--- src/rtl/pc_seq.sv ---
// Fetch-stage program counter: selects the next PC from increment, branch,
// jump or exception vectors, with stall, a latched interrupt and a saved XP.
module pc_seq #(
    parameter int               WIDTH     = 32,
    parameter int               OFF_BITS  = 16,
    parameter logic [WIDTH-1:0] RESET_VEC = 32'h8000_0000,
    parameter logic [WIDTH-1:0] ILLOP_VEC = 32'h8000_0004,
    parameter logic [WIDTH-1:0] XADR_VEC  = 32'h8000_0008
) (
    input  logic                clock,
    input  logic                reset,
    input  logic                stall,
    input  logic [OFF_BITS-1:0] id,
    input  logic [WIDTH-1:0]    jt,
    input  logic [2:0]          pcsel,
    input  logic                irq,
    output logic [WIDTH-1:0]    pc,
    output logic [WIDTH-1:0]    pc_inc,
    output logic [WIDTH-1:0]    pc_offset,
    output logic [WIDTH-1:0]    xp,
    output logic                supervisor,
    output logic                irq_taken
);

    logic [WIDTH-1:0] pc_reg, pc_next;
    logic [WIDTH-1:0] xp_reg, xp_next;
    logic             irq_pend_reg, irq_pend_next;
    logic             irq_taken_reg, irq_taken_next;

    logic [WIDTH-2:0] id_ext;
    logic [WIDTH-1:0] jump_target;
    logic             illop;

    // Address arithmetic runs on the low WIDTH-1 bits so the supervisor bit never sees a carry.
    assign id_ext      = {{(WIDTH-1-OFF_BITS){id[OFF_BITS-1]}}, id};
    assign pc_inc      = {pc_reg[WIDTH-1], pc_reg[WIDTH-2:0] + (WIDTH-1)'(4)};
    assign pc_offset   = {pc_reg[WIDTH-1], pc_inc[WIDTH-2:0] + (id_ext << 2)};
    assign jump_target = {pc_reg[WIDTH-1] & jt[WIDTH-1], jt[WIDTH-2:2], 2'b00};
    assign illop       = (pcsel >= 3'd3);

    assign pc         = pc_reg;
    assign xp         = xp_reg;
    assign supervisor = pc_reg[WIDTH-1];
    assign irq_taken  = irq_taken_reg;

    always_comb begin
        pc_next        = pc_reg;
        xp_next        = xp_reg;
        irq_pend_next  = irq_pend_reg | irq;
        irq_taken_next = 1'b0;
        if (stall) begin
            // everything holds; only the request latch may still pick up irq
        end else if (illop) begin
            pc_next = ILLOP_VEC;
            xp_next = pc_inc;
        end else if (irq_pend_reg && !supervisor) begin
            pc_next        = XADR_VEC;
            xp_next        = pc_inc;
            irq_pend_next  = 1'b0;
            irq_taken_next = 1'b1;
        end else begin
            case (pcsel)
                3'd0:    pc_next = pc_inc;
                3'd1:    pc_next = pc_offset;
                default: pc_next = jump_target;
            endcase
        end
    end

    always_ff @(posedge clock) begin
        if (reset) begin
            pc_reg        <= RESET_VEC;
            xp_reg        <= '0;
            irq_pend_reg  <= 1'b0;
            irq_taken_reg <= 1'b0;
        end else begin
            pc_reg        <= pc_next;
            xp_reg        <= xp_next;
            irq_pend_reg  <= irq_pend_next;
            irq_taken_reg <= irq_taken_next;
        end
    end

endmodule
--- config.mk ---
export PLATFORM = ihp-sg13g2
export DESIGN_NAME = pc_seq
export DESIGN_NICKNAME = d
export VERILOG_FILES = /design/src/rtl/pc_seq.sv
export SDC_FILE = /design/constraint.sdc
export NUM_CORES = 1
export LEC_CHECK = 0
export BUFFER_PORTS_ARGS = -buffer_cell sg13g2_buf_2
export CORE_UTILIZATION = 45
export CTS_CLUSTER_SIZE = 6
export DETAILED_ROUTE_END_ITERATION = 16
export GPL_ROUTABILITY_DRIVEN = 0
export PLACE_DENSITY = 0.66
export SYNTH_ARGS = -nofsm -noshare
export SYNTH_HDL_FRONTEND = slang
export SYNTH_SLANG_ARGS = --single-unit
export TNS_END_PERCENT = 5
--- constraint.sdc ---
create_clock -name clock -period 2.6 [get_ports clock]
set_clock_uncertainty 0.1 [all_clocks]
set_input_delay 0.13 -clock clock [delete_from_list [all_inputs] [get_ports clock]]
set_output_delay 0.13 -clock clock [all_outputs]
set_load 0.005 [all_outputs]
==> results of run 1 <==
placed cells by master (no fill, tap or decap), types with 12 or more instances in the layout:
master	Yosys	final
nand3_1	25	25
a21oi_1	60	55
inv_1	41	43
buf_2	9	201
nor2_1	125	125
and2_1	28	28
buf_1	74	191
xor2_1	16	16
a21o_1	13	12
tiehi	1	62
buf_16	2	16
a22oi_1	33	33
dlygate4sd3_1	0	17
o21ai_1	58	58
nand2_1	75	73
a221oi_1	21	21
dfrbpq_1	62	59
or2_1	14	14
nor3_1	50	45
nand4_1	30	30
xnor2_1	57	57
Yosys cell counts (9+ instances only):
cell,n,area (µm²)
inv_1,41,223
a22oi_1,33,358
nand2_1,75,544
nor3_1,50,454
and2_1,28,254
a21o_1,13,165
buf_1,74,537
xor2_1,16,232
nor4_1,9,98.0
nor2_1,125,907
dfrbpq_1,62,3040
a21oi_1,60,544
o21ai_1,58,526
buf_2,9,81.6
buf_8,11,259
nand3_1,25,227
xnor2_1,57,827
mux2_1,9,163
nand2b_1,11,99.8
or2_1,14,127
nand4_1,30,327
or3_1,10,127
a221oi_1,21,305
per-layer routing:
metal | part of all wire (%) | vias to the layer above
Metal5 | 0.24 | -
Metal4 | 4.9 | 4
Metal3 | 46 | 272
Metal2 | 49 | 3474
Metal1 | - | 3858
final cells by class:
class | instances | area [µm²] | area share (%)
tie cells | 70 | 508 | 3.36
flip-flops and latches | 62 | 3040 | 20.1
clock buffers | 17 | 749 | 4.95
multi-input cells | 688 | 7010 | 46.3
repair buffers | 414 | 3580 | 23.6
clock inverters | 2 | 10.9 | 0.0719
inverters | 43 | 241 | 1.59
worst max-delay path by stage:
stage | cells past startpoint | to | startpoint
final | 27 | pc_inc[10] | pc[3]$_SDFFE_PP0N_
after global routing | 27 | pc_inc[10] | pc[2]$_SDFFE_PP0N_
after CTS | 17 | pc_offset[25] | pc[2]$_SDFFE_PP0N_
after detailed placement | 16 | pc_offset[24] | pc[4]$_SDFFE_PP0N_
after global placement | 16 | pc_offset[24] | pc[4]$_SDFFE_PP0N_
after floorplan | 15 | pc[21]$_SDFFE_PP0N_ | pc[7]$_SDFFE_PP0N_
cells by family after synthesis:
logic type                after synthesis
xor gates and xnor gates               73
and+or+nand+nor                       415
muxes                                  10
AOI/OAI and AO/OA                     190
buffers and inverters                 146
DFF                                    62
other                                   2
metrics by stage:
stage                     hold slack (ns)  total power (µW)  setup TNS, ns  cells
final                              0.0255              3240          -4.28   1296
after global routing              0.00295              3370         -10.00   1296
after CTS                        0.000988              3230          -2.40   1257
after detailed placement            0.197              1910       -0.00221   1180
after global placement              0.193              1900        -0.0106   1180
after floorplan                     0.141              1700              0    966
power by group:
part / switching, µW / internal (µW) / total [µW]
combinational: 326 / 264 / 590
clock: 361 / 922 / 1280
sequential: 24.3 / 1350 / 1370
total: 711 / 2530 / 3240
worst register-to-register path: cells and delay by family, from the launching register on:
kind,cells,stage delay [ns]
buffers and inverters,23,1.76
and+or+nand+nor,2,0.23
muxes,1,0.10
AOI/OAI and AO/OA,2,0.19
DFF,1,0.20
xor gates and xnor gates,1,0.14
repair_timing:
action | CTS | global route
pin swaps | 40 | 16
endpoints found under the setup margin | 15 | 33
hold endpoints to repair | 17 | 0
hold buffers | 17 | 0
setup buffers | 41 | 41
resized for setup | 21 | 15
==> reports/qor.yml, run 1 <==
status:
  status: "complete, but fails checks"
  violations: "max-fanout violations, negative setup slack"
synth:
  synth_cell_types: 43
  synthXorXnorAreaFrac_pct: 9.40
  synthCells: 898
  yosys.area_share.simple_pct: 32.6
  yosysWarnings: 1
  ys_seq_elements: 62
  syn-cell-area_mm2: 0.0113
  synth_compound_area_share_pct: 17.5
  synth_comb_area_leader: "simple AND/OR/NAND/NOR gates"
  synth_ff_type: "dfrbpq_1"
  syn_avg_cell_area_um2: 12.6
  synthMuxAreaShare_pct: 1.79
  ys_seq_area_share_pct: 26.9
route:
  wl_metal3_mm: 15.6
  metal2Wirelength_mm: 16.5
  drc_errors: 0
  antenna_left: 0
  drt_iter0_drc: 430
  vias: 7608
  metal4_length_mm: 1.65
  wl_mm: 33.8
  avgViaCountPerCell: 5.87
  drt-wirelength-per-cell_um: 26.1
  drt-pass1-iter-count: 5
worst_setup_path:
  timing.rr.start: "pc[3]$_SDFFE_PP0N_"
  worst_path_largest_cell_delay_ns: 0.20
  worstSetupPathType: "flop to primary output"
  worst_setup_path_start_kind: "flop"
  cpMaxStageDelayCell: "dfrbpq_2"
  rr_endpoint: "pc[10]$_SDFFE_PP0N_"
  path_max_fanout: 4
  crit_top_cell: "buf_1"
  critical-path-top-delay-family: "buffers and inverters"
  cp.required_ns: 2.37
  cp-end-kind: "primary output"
  ff2ff_setup_slack_ns: -0.29
  reg2reg_depth: 29
  crit_buf_inv: 24
  worst_ep_arrival_time_ns: 2.72
placed_design:
  placed_area_mm2: 0.0133
  dp_hpwl_mm: 26.2
  pre_cts_slack_ns: -0.00221
  numPortBuffers: 174
sta:
  worst_slew_pin_slew_ns: 0.487
  period_needed_ns: 2.95
  max_freq_ghz: 0.338
  finalCritPeriodShare_pct: 114
  rsz0062_at_grt: "yes"
  setup_violations: 20
  setup_ws_ns: -0.355
  drv_fanout: 1
  finalHoldViolCount: 0
  relSlewSlack_pct: 80.6
  finalMaxSlewViolations: 0
pwr:
  p_leak_uw: 0.654
  power_density_mw_per_mm2: 214
  ir_drop_v: 0.0120
floorplanning:
  die_w_um: 193
  fp.dieH_um: 193
  initial_core_util_pct: 46.1
  taps: 0
  ios: 185
  rows: 41
  core_mm2: 0.0245
  dieArea_mm2: 0.0374
clock_tree:
  cts_sinks: 62
  path_clk_slew_ns: 0.03
  cts_buffers: 17
  clockRootBuffer: "buf_8"
  h-tree-depth: 4
  cts_tree: "done"
  cts_buffer_depth: 2
  clk_latency_ns: 0.31
worst_hold_path:
  holdPathStages: 5
  hold_end: "pc[2]$_SDFFE_PP0N_"
  hold_path_class: "input port to flop"
  worst_hold_startpoint: "jt[2]"
global_routing:
  grt_pass1_wl_mm: 50.4
  use_metal2_pct: 27.6
  grt_use_metal3_pct: 19.7
  gr-usage-all-layers_pct: 11.7
  grt_pass1_vias: 7561
  grt_max_degree: 17
  use_metal4_pct: 0.392
  gr-max-usage-layer: "Metal2"
  grt_antenna_before_repair: 0
  grt_overflow: 0
job:
  maxCapViolCount: 0
finish:
  area_growth_pct: 34.2
  drive_above_1_share_pct: 20.1
  n_fill_cell: 1432
  stdcell_area_mm2: 0.0151
  fin_util_pct: 61.8
  antenna_cells: 0
  fin_nets: 1351
Power figures use the tool's default switching activity.
==> run 2: changes to the inputs <==
--- a/config.mk
+++ b/config.mk
@@ -6,11 +6,11 @@
 export NUM_CORES = 1
 export LEC_CHECK = 0
 export BUFFER_PORTS_ARGS = -buffer_cell sg13g2_buf_2
-export CORE_UTILIZATION = 45
+export CORE_UTILIZATION = 40
 export CTS_CLUSTER_SIZE = 6
 export DETAILED_ROUTE_END_ITERATION = 16
 export GPL_ROUTABILITY_DRIVEN = 0
-export PLACE_DENSITY = 0.66
+export PLACE_DENSITY = 0.59
 export SYNTH_ARGS = -nofsm -noshare
 export SYNTH_HDL_FRONTEND = slang
 export SYNTH_SLANG_ARGS = --single-unit
==> reports/qor.yml, run 2 (synthesis gave the netlist of run 1 again) <==
pwr:
  p_sw_share_pct: 21.8
  power.share.clock_pct: 39.9
  power_density_mw_per_mm2: 217
  ir_drop_v: 0.00514
  p_comb_share_pct: 17.6
  power.share.sequential_pct: 42.5
  internal_power_uw: 2520
  p_leak_uw: 0.872
  netSwitchingPower_uw: 704
sta:
  setup_ws_ns: -0.176
  relSlewSlack_pct: 79.8
  finalCritPeriodShare_pct: 107
  setup_violations: 15
  finalMaxSlewViolations: 0
  period_needed_ns: 2.78
  rsz0062_at_grt: "yes"
  worst_slew_pin_slew_ns: 0.505
  max_freq_ghz: 0.360
  finalHoldViolCount: 0
  drv_fanout: 1
placed_design:
  dp.cells: 1186
  dp_hpwl_mm: 27.8
  numPortBuffers: 174
  placed_area_mm2: 0.0134
global_routing:
  gr-usage-all-layers_pct: 11.0
  grt_pass1_wl_mm: 51.4
  grt_max_degree: 17
  grt_overflow: 0
  grt_antenna_before_repair: 0
  grt_pass1_vias: 7423
worst_setup_path:
  path_max_fanout: 8
  worst_ep_arrival_time_ns: 2.55
  timing.rr.start: "pc[2]$_SDFFE_PP0N_"
  ff2ff_setup_slack_ns: 0.08
  crit_end: "pc_offset[22]"
  cp-end-kind: "primary output"
  rr_endpoint: "pc[24]$_SDFFE_PP0N_"
  worst_setup_path_start_kind: "flop"
  cp.required_ns: 2.37
  worstSetupPathType: "flop to primary output"
  startpoint: "pc[2]$_SDFFE_PP0N_"
  reg2reg_depth: 18
floorplanning:
  initial_core_util_pct: 40.5
  die_w_um: 203
  rows: 44
  taps: 0
  core_mm2: 0.0279
  dieArea_mm2: 0.0412
  fp.dieH_um: 203
  ios: 185
clock_tree:
  cts_buffers: 17
  path_clk_slew_ns: 0.03
  clockRootBuffer: "buf_8"
  cts_tree: "done"
  h-tree-depth: 4
  cts_buffer_depth: 2
  cts_sinks: 62
  clk_latency_ns: 0.30
route:
  vias: 7334
  drc_errors: 0
  antenna_left: 0
  metal2Wirelength_mm: 17.4
  wl_metal3_mm: 15.9
  drt-pass1-iter-count: 5
  avgViaCountPerCell: 5.86
  drt_iter0_drc: 409
  metal4_length_mm: 1.02
  drt-wirelength-per-cell_um: 27.5
  wl_mm: 34.4
finish:
  area_growth_pct: 32.0
  final_common_cell: "buf_2"
  fin_nets: 1307
  layout.cells.non_filler: 1252
  fin_util_pct: 53.4
  stdcell_area_mm2: 0.0149
  drive_above_1_share_pct: 21.5
  n_fill_cell: 1758
  layout_common_cells: "198 x buf_2, 146 x buf_1, 122 x nor2_1"
  antenna_cells: 0
status:
  status: "complete, but fails checks"
  violations: "max-fanout violations, negative setup slack"
worst_hold_path:
  hold_path_class: "input port to flop"
job:
  maxCapViolCount: 0
[run 2: changes by cell type in the layout (fill, tap and decap cells not counted), sizes merged]
cell,change
buf,-42
dlygate4sd3,-2
[run 2: worst min path at each step]
| stage | startpoint | endpoint | slack, ns | cells past startpoint |
|---|---|---|---|---|
| after floorplan | irq | irq_pend_reg$_SDFF_PP0_ | 0.14 | 2 |
| after global placement | xp[31]$_SDFFE_PP0P_ | xp[31]$_SDFFE_PP0P_ | 0.19 | 2 |
| after detailed placement | xp[31]$_SDFFE_PP0P_ | xp[31]$_SDFFE_PP0P_ | 0.19 | 2 |
| after CTS | jt[26] | pc[26]$_SDFFE_PP0N_ | 0.0004 | 5 |
| after global routing | jt[10] | pc[10]$_SDFFE_PP0N_ | 0.04 | 4 |
| final | jt[10] | pc[10]$_SDFFE_PP0N_ | 0.03 | 4 |
[run 2: final cells by class]
class / count / area [µm²] / share of cell area, %
clock buffers: 17 / 749 / 5.04
clock inverters: 2 / 10.9 / 0.0732
inverters: 43 / 241 / 1.62
multi-input cells: 688 / 7040 / 47.3
flip-flops and latches: 62 / 3040 / 20.4
tie cells: 70 / 508 / 3.41
repair buffers: 370 / 3290 / 22.1
[run 2: through the flow]
stage | worst slack [ns] | setup TNS [ns] | total power (µW) | hold WS [ns]
2_1_floorplan | 0.253 | 0 | 1700 | 0.141
3_3_place_gp | 0.00953 | 0 | 1910 | 0.193
3_5_place_dp | -0.0563 | -0.0901 | 1910 | 0.193
4_1_cts | -0.189 | -2.05 | 3230 | 0.000376
5_1_grt | -0.316 | -4.42 | 3360 | 0.0375
6_report | -0.176 | -1.83 | 3230 | 0.0332
[run 2: power by group through the flow]
stage	logic, µW	registers, µW	clock network (µW)
4_1_cts	558	1370	1310
5_1_grt	628	1370	1360
3_3_place_gp	529	1380	0
2_1_floorplan	326	1370	0
6_report	569	1370	1290
3_5_place_dp	531	1380	0
[run 2: routing by layer]
layer	global-route usage [%]	vias to the layer above	part of all wire, %
Metal1	-	3755	-
Metal4	0.0649	4	3.0
Metal5	0	-	0.14
Metal2	26.7	3389	51
Metal3	18.1	186	46
[run 2: critical path, stage by stage, from the launching register on]
cell      delay [ns]
dfrbpq_2        0.21
o21ai_1         0.08
a221oi_1        0.15
buf_2           0.13
a221oi_1        0.09
or4_1           0.21
a221oi_1        0.14
buf_2           0.12
a22oi_1         0.10
buf_8           0.11
buf_4           0.09
nand2_1         0.06
nand4_1         0.13
buf_2           0.12
buf_4           0.10
buf_2           0.09
a21oi_2         0.08
nor2_1          0.05
xnor2_1         0.10
buf_2           0.09
[run 2: what timing repair did]
action	CTS	global route
endpoints found under the hold margin	13	2
setup endpoints to repair	16	28
setup buffers	22	11
pin swaps	25	25
resized for setup	27	18
hold buffers	13	2
==> run 3: changes to the inputs <==
==> constraint.sdc (replaced) <==
create_clock -name clock -period 2.6 [get_ports clock]
set_clock_uncertainty 0.1 [all_clocks]
set_input_delay 0.26 -clock clock [delete_from_list [all_inputs] [get_ports clock]]
set_output_delay 0.26 -clock clock [all_outputs]
set_load 0.005 [all_outputs]
==> reports/qor.yml, run 3 (synthesis gave the netlist of run 1 again) <==
status:
  status: "complete, but fails checks"
  violations: "max-fanout violations, negative setup slack"
worst_hold_path:
  holdPathStages: 3
  hold_path_class: "input port to flop"
worst_setup_path:
  startpoint: "pc[2]$_SDFFE_PP0N_"
  crit_buf_inv: 6
  worstSetupPathType: "flop to primary output"
  ff2ff_setup_slack_ns: 0.08
  cpMaxStageDelayCell: "or4_1"
  worst_ep_arrival_time_ns: 2.58
  worst-path-stages: 17
  timing.rr.start: "pc[2]$_SDFFE_PP0N_"
  crit_chain: "o21ai_1 > a221oi_1 > buf_2 > a221oi_1 > or4_1 > a221oi_1 > buf_2 > a22oi_1 > buf_2 > buf_8 > o21ai_1 > a21oi_2 > buf_2 > or3_1 > nand2_2 > xnor2_1 > buf_2"
  rr_endpoint: "pc[28]$_SDFFE_PP0N_"
  worst_path_largest_cell_delay_ns: 0.21
  reg2reg_depth: 16
  crit_top_cell: "buf_2"
  crit_end: "pc_offset[30]"
  critical-path-top-delay-family: "compound AO/OA/AOI/OAI gates"
  cp.required_ns: 2.24
  worst_setup_path_start_kind: "flop"
  cp-end-kind: "primary output"
  path_max_fanout: 6
sta:
  setup_ws_ns: -0.342
  drv_fanout: 1
  period_needed_ns: 2.94
  finalMaxSlewViolations: 0
  setup_violations: 17
  rsz0062_at_grt: "yes"
  max_freq_ghz: 0.340
  worst_slew_pin_slew_ns: 0.500
  relSlewSlack_pct: 80.1
  finalHoldViolCount: 0
  finalCritPeriodShare_pct: 113
finish:
  layout_common_cells: "206 x buf_2, 195 x buf_1, 121 x nor2_1"
  fin_nets: 1347
  layout.cells.non_filler: 1292
  drive_above_1_share_pct: 21.4
  antenna_cells: 0
  final_common_cell: "buf_2"
  fin_util_pct: 54.0
  stdcell_area_mm2: 0.0150
  area_growth_pct: 33.4
floorplanning:
  die_w_um: 203
  dieArea_mm2: 0.0412
  initial_core_util_pct: 40.5
  taps: 0
  core_mm2: 0.0279
  rows: 44
  fp.dieH_um: 203
  ios: 185
placed_design:
  numPortBuffers: 174
  dp.cells: 1251
  placed_area_mm2: 0.0140
  dp_hpwl_mm: 28.0
route:
  drt-pass1-iter-count: 5
  vias: 7389
  wl_mm: 34.1
  drt-wirelength-per-cell_um: 26.4
  avgViaCountPerCell: 5.72
  drc_errors: 0
  antenna_left: 0
  drt_iter0_drc: 454
clock_tree:
  clockRootBuffer: "buf_8"
  h-tree-depth: 4
  cts_sinks: 62
  cts_tree: "done"
  clk_latency_ns: 0.30
  cts_buffers: 17
  cts_buffer_depth: 2
  path_clk_slew_ns: 0.03
global_routing:
  grt_overflow: 0
  grt_pass1_vias: 7400
  gr-usage-all-layers_pct: 10.9
  grt_pass1_wl_mm: 51.1
  grt_max_degree: 17
  grt_antenna_before_repair: 0
job:
  maxCapViolCount: 0
pwr:
  ir_drop_v: 0.00811
  p_total_uw: 3220
  power_density_mw_per_mm2: 214
  p_leak_uw: 0.864
run 3: cell count changes in the layout (fill, tap and decap cells not counted), sizes merged:
cell         delta
buf            +55
dlygate4sd3    -15
run 3: layer usage:
metal,GRT usage [%],routed length [µm]
Metal5,0,53
Metal4,0.325,1060
Metal3,18.1,16000
Metal2,25.9,17100
run 3: final cells by class:
class | instances | area [µm²]
clock buffer | 17 | 749
clock inverter | 2 | 10.9
fill | 1746 | 12800
inverter | 43 | 241
multi-input combinational | 688 | 7040
sequential | 62 | 3040
tie | 70 | 508
timing repair buffer | 410 | 3450
run 3: power by group:
| group | switching [µW] | internal, µW |
|---|---|---|
| clock network | 359 | 921 |
| registers | 23.2 | 1350 |
| logic | 319 | 250 |
run 3: worst reg2reg max path: cells and delay by family, from the launching register on:
family                 cells  stage delay (ns)
AOI/OAI and AO/OA          8             1.06
buffers and inverters      5             0.57
DFF                        1             0.20
and+or+nand+nor            3             0.47
run 3: metrics by stage:
step | setup WS [ns] | TNS, ns | hold WS [ns]
finish | -0.342 | -4.08 | 0.0596
detailed placement | -0.232 | -3.57 | 0.202
global placement | -0.181 | -2.10 | 0.191
global route | -0.518 | -8.12 | 0.0238
floorplan | 0.180 | 0 | 0.184
CTS | -0.357 | -4.26 | 0.0384
run 3: worst min-delay path by stage:
stage	startpoint	to	slack [ns]
final	jt[21]	pc[21]$_SDFFE_PP0N_	0.06
after floorplan	irq_pend_reg$_SDFF_PP0_	irq_pend_reg$_SDFF_PP0_	0.18
after detailed placement	xp[21]$_SDFFE_PP0P_	xp[21]$_SDFFE_PP0P_	0.20
after global routing	jt[22]	pc[22]$_SDFFE_PP0N_	0.02
after CTS	irq	irq_pend_reg$_SDFF_PP0_	0.04
after global placement	xp[31]$_SDFFE_PP0P_	xp[31]$_SDFFE_PP0P_	0.19
run 3: timing repair:
action | 4_1_cts | 5_1_grt
pin swaps | 17 | 12
hold buffers | 0 | 0
gates resized for setup | 23 | 19
endpoints found under the setup margin | 23 | 33
setup buffers | 5 | 17
